[config.mk]
export PLATFORM = asap7
export DESIGN_NAME = button_pulse_conditioner
export DESIGN_NICKNAME = d
export VERILOG_FILES = /design/src/rtl/button_pkg.sv /design/src/rtl/button_pulse_conditioner_channel.sv /design/src/rtl/button_pulse_conditioner.sv
export SDC_FILE = /design/constraint.sdc
export NUM_CORES = 1
export LEC_CHECK = 0
export ABC_CLOCK_PERIOD_IN_PS = 170
export BUFFER_PORTS_ARGS = -buffer_cell BUFx2_ASAP7_75t_R
export CAP_MARGIN = 20
export CORE_MARGIN = 1
export CORE_UTILIZATION = 59
export CORNER = BC
export CTS_CLUSTER_DIAMETER = 30
export DETAILED_ROUTE_END_ITERATION = 16
export GPL_TIMING_DRIVEN = 0
export PLACE_DENSITY_LB_ADDON = 0.12
export SLEW_MARGIN = 20
export SYNTH_ARGS = -nofsm -noshare
export SYNTH_HDL_FRONTEND = slang
export SYNTH_SLANG_ARGS = --single-unit
[constraint.sdc]
# times in ps, capacitances in fF
create_clock -name clk -period 170 [get_ports clk]
set_input_delay 42.5 -clock clk [delete_from_list [all_inputs] [get_ports clk]]
set_output_delay 42.5 -clock clk [all_outputs]
set_load 0.5 [all_outputs]
[src/rtl/button_pkg.sv]
// -----------------------------------------------------------------------------
// button_pkg
// Shared types and helpers for the button pulse conditioner.
//   btn_state_t : per-channel press/auto-repeat FSM states
//   max_u       : larger of two unsigned values
//   width_for   : bits needed to hold 0..n-1, never less than one bit
// -----------------------------------------------------------------------------
package button_pkg;

  typedef enum logic [1:0] {
    BTN_IDLE,    // released, waiting for a debounced press
    BTN_HOLD,    // pressed, counting towards the first repeat
    BTN_REPEAT,  // pressed, emitting periodic repeat pulses
    BTN_HELD     // pressed with auto-repeat disabled, waiting for release
  } btn_state_t;

  function automatic int unsigned max_u(input int unsigned a, input int unsigned b);
    return (a > b) ? a : b;
  endfunction

  function automatic int unsigned width_for(input int unsigned n);
    return (n <= 2) ? 1 : $clog2(n);
  endfunction

endpackage

[src/rtl/button_pulse_conditioner_channel.sv]
// -----------------------------------------------------------------------------
// button_channel
// One independent button path: 2-FF synchroniser, debounce filter and the
// press / auto-repeat pulse FSM.
// Ports:
//   clk       in  system clock, all state on the rising edge
//   reset_n   in  asynchronous active-low reset
//   btn_raw   in  raw pin, asynchronous, polarity set by ACTIVE_LOW_IN
//   btn_level out debounced level, 1 = pressed
//   btn_pulse out registered one-cycle pulse on press and on each repeat
// -----------------------------------------------------------------------------
module button_channel
  import button_pkg::*;
#(
  parameter bit          ACTIVE_LOW_IN   = 1'b1,
  parameter int unsigned DEBOUNCE_CYCLES = 4,
  parameter bit          REPEAT_EN       = 1'b1,
  parameter int unsigned HOLD_CYCLES     = 10,
  parameter int unsigned REPEAT_CYCLES   = 5
) (
  input  logic clk,
  input  logic reset_n,
  input  logic btn_raw,
  output logic btn_level,
  output logic btn_pulse
);

  localparam int unsigned CNT_W = width_for(DEBOUNCE_CYCLES + 1);
  localparam int unsigned TMR_W = width_for(max_u(HOLD_CYCLES, REPEAT_CYCLES));

  localparam logic             RELEASED_RAW = ACTIVE_LOW_IN ? 1'b1 : 1'b0;
  localparam logic [CNT_W-1:0] CNT_LAST     = CNT_W'(DEBOUNCE_CYCLES - 1);
  localparam logic [TMR_W-1:0] HOLD_LAST    = TMR_W'(HOLD_CYCLES - 1);
  localparam logic [TMR_W-1:0] REPEAT_LAST  = TMR_W'(REPEAT_CYCLES - 1);

  logic             r_sync1;
  logic             r_sync2;
  logic             w_pressed;
  logic [CNT_W-1:0] r_cnt;
  logic             r_level;
  btn_state_t       r_state;
  btn_state_t       w_state_nxt;
  logic [TMR_W-1:0] r_tmr;
  logic [TMR_W-1:0] w_tmr_nxt;
  logic             r_pulse;
  logic             w_pulse_nxt;

  // NOTE: the synchroniser resets to the released pin level, not to 0, so a
  // button held through reset still has to pass the full debounce afterwards.
  always_ff @(posedge clk or negedge reset_n) begin
    if (!reset_n) begin
      r_sync1 <= RELEASED_RAW;
      r_sync2 <= RELEASED_RAW;
    end else begin
      // NOTE: non-blocking assignments make r_sync2 take the old r_sync1,
      // giving two real flop stages rather than one.
      r_sync1 <= btn_raw;
      r_sync2 <= r_sync1;
    end
  end

  // Polarity normalised after the synchroniser: 1 = pressed.
  assign w_pressed = r_sync2 ^ RELEASED_RAW;

  // A level change is accepted on the DEBOUNCE_CYCLES-th consecutive sample
  // that differs from the current level; any agreeing sample restarts the run.
  always_ff @(posedge clk or negedge reset_n) begin
    if (!reset_n) begin
      r_cnt   <= '0;
      r_level <= 1'b0;
    end else if (w_pressed == r_level) begin
      r_cnt <= '0;
    end else if (r_cnt == CNT_LAST) begin
      r_level <= w_pressed;
      r_cnt   <= '0;
    end else begin
      r_cnt <= r_cnt + 1'b1;
    end
  end

  always_ff @(posedge clk or negedge reset_n) begin
    if (!reset_n) begin
      r_state <= BTN_IDLE;
      r_tmr   <= '0;
      r_pulse <= 1'b0;
    end else begin
      r_state <= w_state_nxt;
      r_tmr   <= w_tmr_nxt;
      r_pulse <= w_pulse_nxt;
    end
  end

  // The timer is cleared on every state entry and only counts up to the
  // current state's terminal value, so it can never wrap.
  always_comb begin
    // NOTE: every output of this block gets a default first so no path can
    // leave one unassigned and infer a latch.
    w_state_nxt = r_state;
    w_tmr_nxt   = r_tmr + 1'b1;
    w_pulse_nxt = 1'b0;
    case (r_state)
      BTN_IDLE: begin
        w_tmr_nxt = '0;
        if (r_level) begin
          w_pulse_nxt = 1'b1;
          w_state_nxt = REPEAT_EN ? BTN_HOLD : BTN_HELD;
        end
      end
      BTN_HOLD: begin
        // Release wins over a coinciding timer expiry: release never pulses.
        if (!r_level) begin
          w_state_nxt = BTN_IDLE;
          w_tmr_nxt   = '0;
        end else if (r_tmr == HOLD_LAST) begin
          w_pulse_nxt = 1'b1;
          w_tmr_nxt   = '0;
          w_state_nxt = BTN_REPEAT;
        end
      end
      BTN_REPEAT: begin
        if (!r_level) begin
          w_state_nxt = BTN_IDLE;
          w_tmr_nxt   = '0;
        end else if (r_tmr == REPEAT_LAST) begin
          w_pulse_nxt = 1'b1;
          w_tmr_nxt   = '0;
        end
      end
      BTN_HELD: begin
        w_tmr_nxt = '0;
        if (!r_level) begin
          w_state_nxt = BTN_IDLE;
        end
      end
      default: begin
        w_state_nxt = BTN_IDLE;
        w_tmr_nxt   = '0;
      end
    endcase
  end

  assign btn_level = r_level;
  assign btn_pulse = r_pulse;

endmodule

[src/rtl/button_pulse_conditioner.sv]
// -----------------------------------------------------------------------------
// button_pulse_conditioner
// Turns raw, bouncy push-buttons into clean debounced levels and one-clock move
// pulses (press plus optional hold auto-repeat). Channels are fully independent;
// any arbitration between buttons belongs to the consumer.
// Ports:
//   clk       in  system clock
//   reset_n   in  asynchronous active-low reset
//   btn_raw   in  [NUM_BTN] raw pins, polarity set by ACTIVE_LOW_IN
//   btn_level out [NUM_BTN] debounced level, 1 = pressed
//   btn_pulse out [NUM_BTN] one-cycle pulse per accepted press / repeat
// -----------------------------------------------------------------------------
module button_pulse_conditioner
  import button_pkg::*;
#(
  parameter int unsigned NUM_BTN         = 2,
  parameter bit          ACTIVE_LOW_IN   = 1'b1,
  parameter int unsigned DEBOUNCE_CYCLES = 4,
  parameter bit          REPEAT_EN       = 1'b1,
  parameter int unsigned HOLD_CYCLES     = 10,
  parameter int unsigned REPEAT_CYCLES   = 5
) (
  input  logic               clk,
  input  logic               reset_n,
  input  logic [NUM_BTN-1:0] btn_raw,
  output logic [NUM_BTN-1:0] btn_level,
  output logic [NUM_BTN-1:0] btn_pulse
);

  for (genvar g = 0; g < int'(NUM_BTN); g++) begin : g_chan
    button_channel #(
      .ACTIVE_LOW_IN  (ACTIVE_LOW_IN),
      .DEBOUNCE_CYCLES(DEBOUNCE_CYCLES),
      .REPEAT_EN      (REPEAT_EN),
      .HOLD_CYCLES    (HOLD_CYCLES),
      .REPEAT_CYCLES  (REPEAT_CYCLES)
    ) u_chan (
      .clk      (clk),
      .reset_n  (reset_n),
      .btn_raw  (btn_raw[g]),
      .btn_level(btn_level[g]),
      .btn_pulse(btn_pulse[g])
    );
  end

endmodule

==> impl_metrics.json, run 1 <==
{
  "status": "completed",
  "cp-start-kind": "register",
  "wl_per_cell_um": 1.28,
  "peakVddDrop_uv": 19000,
  "whs_ps": 2.54,
  "power.clock.fraction": 0.108,
  "die_w_um": 7.44,
  "critPathSlowestCell": "DFFASRHQNx1",
  "netlist-cell-type-count": 21,
  "viasPerCell": 5.49,
  "numCtsBuffers": 3,
  "start_util": 0.630,
  "p_leak_nw": 9.35,
  "ys_seq_elements": 26,
  "ant_nets": 0,
  "layout_worst_path_cycle_share": 0.984,
  "finalSetupViolations": 0,
  "grt.total_usage": 0.0531,
  "r2r_setup_slack_ps": 19,
  "cts.sink_count": 26,
  "n_fill_cell": 140,
  "io_pins": 8,
  "min-delay-start": "btn_raw[1]",
  "whs_path_depth": 1,
  "path_delay_family": "buffers and inverters",
  "port_buffers": 7,
  "dpl_cell_area_sq_um": 20.2,
  "clockBufferDepth": 2,
  "crit_start": "g_chan[1].u_chan.btn_level",
  "yosysSeqAreaShare": 0.565,
  "sequentialPowerShare": 0.430,
  "power.density_nw_per_um2": 38400,
  "reg2reg_from": "g_chan[1].u_chan.r_tmr[0]",
  "timing.fmax_ghz": 5.98,
  "grt_max_degree": 27,
  "cp_cell_sequence": "BUFx3 > INVx3 > BUFx3 > BUFx3",
  "arrival_ps": 125,
  "diodes": 0,
  "fin_crit_ps": 167,
  "final_max_slew_viol_count": 0,
  "fin_skew_ps": 2.57,
  "yosys_warnings": 1,
  "syn_inst": 111,
  "critPathBufInv": 4,
  "power_switching_share": 0.345,
  "drt-initial-drc-count": 38,
  "rsz0062_at_grt": "yes",
  "worstPathRequired_ps": 128,
  "syn_area_sq_um": 17.5,
  "clk_latency_ps": 36,
  "worstSetupEndpointType": "output port",
  "stdcell_count": 189,
  "worst_path_largest_cell_delay_ps": 43,
  "crit_top_cell": "BUFx3",
  "setup_tns_ps": 0,
  "wl_um": 241,
  "root_buffer": "BUFx2",
  "grt_pass1_wl_um": 395,
  "p_sw_uw": 277,
  "rows": 19,
  "power_frac_comb": 0.461,
  "drc": 0,
  "place_inst": 181,
  "clkTransAtPathRegs_ps": 29,
  "hold_path_end": "g_chan[1].u_chan.r_sync1",
  "grt_pass1_vias": 992,
  "relSlewSlack": 0.729,
  "reg2reg_depth": 3,
  "vias": 1038,
  "hold_class": "primary input to register",
  "internal_power_uw": 525,
  "die_h_um": 7.44,
  "final_layout_size_suffix_gt1_frac": 0.351,
  "die_area_sq_um": 55.3,
  "worstMarginPinSlew_ps": 86.8,
  "finalInstanceArea_sq_um": 20.9,
  "crit_type": "register to output port",
  "grt_overflow": 0,
  "gp_congestion": 0.487,
  "dr.pass1.iters": 2,
  "hold_violations": 0,
  "area.growth.synth_to_final_pct": 19.7,
  "layout_common_cells": "26 x DFFASRHQNx1, 26 x TIEHIx1, 16 x INVx1, 13 x BUFx2",
  "rr_endpoint": "g_chan[1].u_chan.r_tmr[3]",
  "crit_fanout": 4,
  "htree_levels": 1,
  "nets": 157,
  "cap_violations": 0,
  "core_sq_um": 27.7,
  "synth.avg_cell_area_sq_um": 0.157,
  "cts_tree": "built",
  "place_hpwl_um": 178
}
flip-flops by register name, indices dropped and copies added, names as in the netlist:
name and count:
g_chan.u_chan.r_sync2 2, g_chan.u_chan.btn_pulse 2, g_chan.u_chan.r_tmr 8, g_chan.u_chan.r_sync1 2
g_chan.u_chan.btn_level 2, g_chan.u_chan.r_state 4, g_chan.u_chan.r_cnt 6
timing repair:
action                                 in CTS  in global routing
endpoints found under the hold margin       0                  1
setup endpoints to repair                   2                  2
resized for setup                           5                  1
gates cloned                                0                  0
setup buffers                               1                  3
hold buffers                                0                  1
area by class of cell:
class,instances,area [sq um],area share
Multi-Input combinational cell,58,6.23,0.298
Clock buffer,3,0.219,0.0105
Inverter,21,1.01,0.0482
Sequential cell,26,9.86,0.472
Buffer,5,0.394,0.0188
Tap cell,38,1.11,0.0530
Timing Repair Buffer,12,0.948,0.0454
Tie cell,26,1.14,0.0544
routing by layer:
| layer | wire (um) | vias up | global-route usage |
|---|---|---|---|
| M1 | - | 411 | - |
| M2 | 85 | 582 | 0.108 |
| M3 | 135 | 40 | 0.120 |
| M4 | 16 | 5 | 0.0138 |
| M5 | 3 | 0 | 0.0148 |
| M6 | 0 | 0 | 0 |
| M7 | 0 | - | 0 |
how the worst max path moves through the flow:
stage                                            to  slack, ps  cells past startpoint
after floorplan           g_chan[1].u_chan.r_tmr[3]         27                      3
after global placement                 btn_level[1]         22                      4
after detailed placement  g_chan[1].u_chan.r_tmr[3]         22                      3
after CTS                              btn_level[1]         -6                      4
after global routing                   btn_level[1]         -2                      4
final                                  btn_level[1]          3                      4
metrics by stage:
step / utilization / total power [mW] / setup slack (ps)
6_report: 0.754 / 0.801 / 2.72
5_1_grt: 0.754 / 0.827 / -2.21
4_1_cts: 0.742 / 0.779 / -6.09
3_5_place_dp: 0.728 / 0.681 / 21.9
3_3_place_gp: 0.728 / 0.673 / 22.4
2_1_floorplan: - / 0.628 / 26.7
logic make-up (layout without fill, tap and decap cells):
family | after synthesis | count (layout) | synth area share
and+or+nand+nor | 31 | 31 | 0.166
DFF | 26 | 26 | 0.565
buffers and inverters | 26 | 41 | 0.0760
AOI/OAI and AO/OA | 18 | 18 | 0.108
xor gates and xnor gates | 9 | 9 | 0.0827
other | 1 | 26 | 0.00251
cells in the mapped netlist:
cell         number  share of area
OA21x2            5          0.029
BUFx2             5          0.021
OR3x4             1         0.0075
DFFASRHQNx1      26           0.56
AND2x2            7          0.035
OA211x2           4          0.027
INVx2             3          0.010
AOI21x1           4          0.027
XNOR2x2           4          0.037
AO21x1            5          0.025
OR4x1             4          0.023
AND3x1            6          0.030
OR2x2             1         0.0050
NAND2x1           2          0.010
NOR2x1            1         0.0050
XOR2x2            5          0.046
TIEHIx1           1         0.0025
AND4x1            4          0.023
OR3x1             4          0.020
OR4x2             1         0.0067
INVx1            18          0.045
power by group through the flow:
stage | logic [mW] | registers (mW) | clock network [mW]
final | 0.370 | 0.345 | 0.0869
after floorplan | 0.282 | 0.346 | 0
after global placement | 0.320 | 0.352 | 0
after CTS | 0.348 | 0.344 | 0.0877
after global routing | 0.383 | 0.350 | 0.0943
after detailed placement | 0.324 | 0.356 | 0
Note: power is estimated with default switching activity, not from simulation.
==> run 2, diff against run 1 <==
--- a/config.mk
+++ b/config.mk
@@ -18,4 +18,6 @@
 export SLEW_MARGIN = 20
 export SYNTH_ARGS = -nofsm -noshare
 export SYNTH_HDL_FRONTEND = slang
+export SYNTH_HIERARCHICAL = 1
+export SYNTH_MINIMUM_KEEP_SIZE = 0
 export SYNTH_SLANG_ARGS = --single-unit
==> run 2 against run 1 <==
- combinational power fell by 40%
- first-iteration DRC count fell by 89%
- count of clock-buffer cells in the layout did not move
- routed wire length fell by 4.1%
- worst setup slack improved by 3.6 ps
- register-to-register slack improved by 3 ps
- utilization fell by 0.63 points
- clock power rose by 13%
- sequential power fell by 18%
- sequential share of layout area rose by 0.40 points
- critical endpoint unchanged
- largest power group is now sequential cells
==> impl_metrics.json, run 2 <==
{
  "timing.fmax_ghz": 6.11,
  "ys.flop_type": "DFFASRHQNx1",
  "start_util": 0.629,
  "p_sw_uw": 211,
  "status": "completed",
  "grt_pass1_vias": 902,
  "sequentialPowerShare": 0.471,
  "clkTransAtPathRegs_ps": 33,
  "critPathSlowestCell": "DFFASRHQNx1",
  "seqCellArea_sq_um": 9.86,
  "io_pins": 8,
  "reg_top3": "g_chan.u_chan/r_tmr (8), g_chan.u_chan/r_cnt (6), g_chan.u_chan/r_state (4)",
  "synth.avg_cell_area_sq_um": 0.161,
  "rows": 19,
  "setup_tns_ps": 0,
  "grt_overflow": 0,
  "root_buffer": "BUFx2",
  "dpl_cell_area_sq_um": 20.1,
  "hold_violations": 0,
  "final_layout_size_suffix_gt1_frac": 0.347,
  "synth-compound-area-share": 0.126,
  "path_delay_family": "flip-flops",
  "viasPerCell": 5.50,
  "multi_input_area_sq_um": 6.66,
  "worstSetupEndpointType": "output port",
  "synth_common_cells": "26 x DFFASRHQNx1, 16 x INVx1, 10 x OA211x2, 8 x AND2x2",
  "power_frac_comb": 0.366,
  "cts_tree": "built",
  "power.clock.fraction": 0.162,
  "yosysMostFrequentCell": "DFFASRHQNx1",
  "finalInstanceArea_sq_um": 20.7,
  "syn_inst": 108,
  "diodes": 0,
  "ant_nets": 0,
  "grt_max_degree": 27,
  "p_leak_nw": 9.36,
  "place_hpwl_um": 165,
  "worstMarginPinSlew_ps": 82.9,
  "peakVddDrop_uv": 14300,
  "htree_levels": 1,
  "cap_violations": 0,
  "cts.sink_count": 26,
  "synth_simple_gate_area_frac": 0.183,
  "syn_area_sq_um": 17.4,
  "rsz0062_at_grt": "no",
  "cp-start-kind": "register",
  "synth.area.top_cells": "DFFASRHQNx1 57%, OA211x2 6.7%, XOR2x2 5.5%",
  "setup_ws_ps": 6.27,
  "dr.pass1.iters": 3,
  "yosysTopAreaCell": "DFFASRHQNx1",
  "die_area_sq_um": 55.3,
  "largest_register_ffs": 8,
  "finalSetupViolations": 0,
  "yosys_warnings": 34,
  "fin_skew_ps": 3.42,
  "area.growth.synth_to_final_pct": 18.9,
  "top_register": "g_chan.u_chan/r_tmr",
  "power.density_nw_per_um2": 29100,
  "synth_xor_area_frac": 0.0736,
  "n_fill_cell": 149,
  "crit_fanout": 7,
  "fin_crit_ps": 164,
  "ys_seq_elements": 26,
  "worst_path_largest_cell_delay_ps": 47,
  "dp_slack_ps": 28.1,
  "vias": 1017,
  "drt-initial-drc-count": 4,
  "yosysSeqAreaShare": 0.566,
  "layout_worst_path_cycle_share": 0.963,
  "clockBufferDepth": 2,
  "synth_comb_area_leader": "simple AND/OR/NAND/NOR gates",
  "port_buffers": 7,
  "layout_common_cells": "26 x DFFASRHQNx1, 26 x TIEHIx1, 15 x INVx1, 12 x BUFx2, 10 x OA211x2",
  "relSlewSlack": 0.741,
  "async_flop_share": 1.00,
  "netlist-cell-type-count": 22,
  "internal_power_uw": 392,
  "synth_fa_ha_area_frac": 0,
  "clk_latency_ps": 38,
  "grt.total_usage": 0.0541,
  "die_w_um": 7.43,
  "gp_congestion": 0.514,
  "critPathBufInv": 2,
  "crit_type": "register to output port",
  "arrival_ps": 121,
  "power_switching_share": 0.350,
  "hold_class": "primary input to register",
  "final_max_slew_viol_count": 0,
  "die_h_um": 7.43,
  "drc": 0,
  "numCtsBuffers": 3,
  "worstPathRequired_ps": 128,
  "wl_um": 231,
  "cp_cell_sequence": "INVx1 > BUFx2",
  "wl_per_cell_um": 1.25,
  "nets": 152,
  "whs_ps": 11.8,
  "core_sq_um": 27.7,
  "grt_pass1_wl_um": 390,
  "synth_top_area_share": 0.566
}
-- run 2: metal layers --
metal	track usage	vias to the layer above	share of wire	wire (um)
M1	-	401	-	-
M2	0.121	564	0.36	84
M3	0.105	45	0.53	123
M4	0.0145	7	0.074	17
M5	0.0259	0	0.026	6
M6	0	0	0	0
M7	0	-	0	0
-- run 2: cell type report --
class / instances / share of cell area
flip-flops and latches: 26 / 0.476
multi-input cells: 62 / 0.322
tie cells: 26 / 0.0549
well taps: 38 / 0.0535
repair buffers: 11 / 0.0401
inverters: 18 / 0.0401
clock buffers: 3 / 0.0106
clock inverters: 1 / 0.00352
-- run 2: power by group through the flow --
stage               clock network [mW]  logic [mW]  registers (mW)
detailed placement                   0       0.198           0.298
global route                     0.105       0.232           0.288
finish                          0.0980       0.221           0.284
CTS                             0.0991       0.221           0.283
floorplan                            0       0.165           0.292
global placement                     0       0.196           0.297
-- run 2: kinds of logic (layout without fill, tap and decap cells) --
group                     after synthesis  count (layout)
and+or+nand+nor                        34              34
DFF                                    26              26
AOI/OAI and AO/OA                      20              20
buffers and inverters                  18              33
xor gates and xnor gates                8               8
other                                   2              26
-- run 2: per-stage QoR --
step	instances	total power, mW	util
3_3_place_gp	177	0.493	0.725
4_1_cts	184	0.603	0.745
3_5_place_dp	177	0.496	0.725
2_1_floorplan	132	0.457	-
5_1_grt	185	0.625	0.748
6_report	185	0.603	0.748
-- run 2: what timing repair did --
| action | 4_1_cts | 5_1_grt |
|---|---|---|
| hold buffers | 1 | 1 |
| resized for setup | 0 | 1 |
| hold endpoints to repair | 1 | 1 |
| endpoints found under the setup margin | 2 | 1 |
| pin swaps | 0 | 0 |
| setup buffers | 2 | 0 |
-- run 2: path summary, 6_finish.rpt --
kind / startpoint / to / slack (ps) / depth (start not counted)
max: g_chan[1].u_chan/btn_level / btn_level[1] / 6 / 2
min: btn_raw[1] / g_chan[1].u_chan/r_sync1 / 12 / 2
max reg2reg: g_chan[1].u_chan/r_tmr[0] / g_chan[1].u_chan/r_tmr[3] / 21 / 3
min reg2reg: g_chan[1].u_chan/r_sync1 / g_chan[1].u_chan/r_sync2 / 31 / 1
max in group asynchronous: reset_n / g_chan[1].u_chan/r_sync2 / 118 / 1
min in group asynchronous: reset_n / g_chan[0].u_chan/r_cnt[0] / 12 / 1
==> run 3, diff against run 2 <==
--- a/config.mk
+++ b/config.mk
@@ -15,6 +15,7 @@
 export DETAILED_ROUTE_END_ITERATION = 16
 export GPL_TIMING_DRIVEN = 0
 export PLACE_DENSITY_LB_ADDON = 0.12
+export RECOVER_POWER = 100
 export SLEW_MARGIN = 20
 export SYNTH_ARGS = -nofsm -noshare
 export SYNTH_HDL_FRONTEND = slang
==> run 3 against run 2 <==
- combinational power is 3% lower
- routed wire length did not move
- total power down 1.3%
- critical path depth stayed put
- sequential power about the same
- die area is the same
- flip-flop and latch count unchanged
==> impl_metrics.json, run 3 (same netlist as run 2, synthesis figures left out) <==
{
  "power.density_nw_per_um2": 28900,
  "core_sq_um": 27.7,
  "port_buffers": 7,
  "p_leak_nw": 9.21,
  "cap_violations": 0,
  "reg_top3": "g_chan.u_chan/r_tmr (8), g_chan.u_chan/r_cnt (6), g_chan.u_chan/r_state (4)",
  "rr_endpoint": "g_chan[1].u_chan/r_tmr[3]",
  "peakVddDrop_uv": 14200,
  "worst_path_largest_cell_delay_ps": 46,
  "diodes": 0,
  "nets": 152,
  "final_layout_size_suffix_gt1_frac": 0.347,
  "cp-start-kind": "register",
  "top_register": "g_chan.u_chan/r_tmr",
  "place_hpwl_um": 165,
  "drc": 0,
  "hold_violations": 0,
  "min-delay-start": "btn_raw[1]",
  "crit_start": "g_chan[1].u_chan/btn_level",
  "die_w_um": 7.43,
  "fin_crit_ps": 163,
  "layout_common_cells": "26 x DFFASRHQNx1, 26 x TIEHIx1, 15 x INVx1, 14 x BUFx2, 10 x OA211x2",
  "worstMarginPinSlew_ps": 82.9,
  "setup_tns_ps": 0,
  "dp_slack_ps": 28.1,
  "die_area_sq_um": 55.3,
  "ant_nets": 0,
  "layout_worst_path_cycle_share": 0.958,
  "crit_type": "register to output port",
  "fin_skew_ps": 3.40,
  "clockBufferDepth": 2,
  "gp_congestion": 0.514,
  "status": "completed",
  "wl_per_cell_um": 1.25,
  "dr.pass1.iters": 3,
  "grt.total_usage": 0.0541,
  "start_util": 0.629,
  "rsz0062_at_grt": "no",
  "clk_latency_ps": 38,
  "relSlewSlack": 0.741,
  "drt-initial-drc-count": 8,
  "arrival_ps": 120,
  "io_pins": 8,
  "r2r_setup_slack_ps": 21,
  "grt_pass1_wl_um": 390,
  "grt_overflow": 0,
  "hold_class": "primary input to register",
  "rows": 19,
  "worstSetupEndpointType": "output port",
  "cts_tree": "built",
  "reg2reg_from": "g_chan[1].u_chan/r_tmr[0]",
  "final_max_slew_viol_count": 0,
  "setup_ws_ps": 7.20,
  "viasPerCell": 5.54,
  "die_h_um": 7.43,
  "dpl_cell_area_sq_um": 20.1,
  "grt_pass1_vias": 902,
  "timing.fmax_ghz": 6.14,
  "numCtsBuffers": 3,
  "worstPathRequired_ps": 128,
  "finalSetupViolations": 0,
  "finalInstanceArea_sq_um": 20.6,
  "critPathSlowestCell": "DFFASRHQNx1",
  "wl_um": 231,
  "clkTransAtPathRegs_ps": 33,
  "hold_path_end": "g_chan[1].u_chan/r_sync1",
  "vias": 1025,
  "reg2reg_depth": 3,
  "crit_fanout": 7,
  "cp_cell_sequence": "INVx1 > BUFx2",
  "grt_max_degree": 27,
  "root_buffer": "BUFx2",
  "area.growth.synth_to_final_pct": 18.4,
  "htree_levels": 1,
  "whs_path_depth": 2,
  "largest_register_ffs": 8,
  "cts.sink_count": 26
}
run 3: changes by cell type in the layout (fill, tap and decap cells not counted):
cell,change
BUFx2,+2
BUFx3,-2
AND2x2,+1
AND2x4,-1
run 3: metal layers:
metal | routed length (um) | global-route usage
M5 | 6 | 0.0259
M4 | 18 | 0.0145
M6 | 0 | 0
M3 | 122 | 0.105
M7 | 0 | 0
M2 | 83 | 0.121
run 3: final cells by class:
class,count,area [sq um]
tie,26,1.14
tap,38,1.11
fill,152,7.07
timing repair buffer,11,0.802
sequential,26,9.86
clock inverter,1,0.0729
clock buffer,3,0.219
inverter,18,0.831
multi-input combinational,62,6.60
run 3: critical path, delay by kind of cell, from the launching register on:
family                 cells  cell delay [ps]
buffers and inverters      2               37
flip-flops                 1               46
run 3: worst max-delay path by stage:
stage | depth (start not counted) | to | slack [ps]
floorplan | 3 | g_chan[0].u_chan/r_tmr[3] | 32
global placement | 3 | g_chan[0].u_chan/r_tmr[3] | 28
detailed placement | 3 | g_chan[1].u_chan/r_tmr[3] | 28
CTS | 2 | btn_level[0] | 3
global route | 2 | btn_level[1] | 2
finish | 2 | btn_level[1] | 7
run 3: metrics by stage:
step | hold slack [ps] | power, mW | util | cells
2_1_floorplan | 16.7 | 0.457 | - | 132
5_1_grt | 9.19 | 0.618 | 0.745 | 185
3_3_place_gp | 31.6 | 0.493 | 0.725 | 177
4_1_cts | 0.0509 | 0.603 | 0.745 | 184
6_report | 11.8 | 0.596 | 0.745 | 185
3_5_place_dp | 32.7 | 0.496 | 0.725 | 177
run 3: power by group:
group,internal (mW),total [mW],switching (mW)
Combinational,0.124,0.214,0.0897
Sequential,0.234,0.284,0.0499
Clock,0.0278,0.0979,0.0701
run 3: timing repair:
| item | in CTS | in global routing |
|---|---|---|
| setup endpoints to repair | 2 | 1 |
| resized for setup | 0 | 1 |
| setup buffers | 2 | 0 |
| hold buffers | 1 | 1 |
| hold endpoints to repair | 1 | 1 |
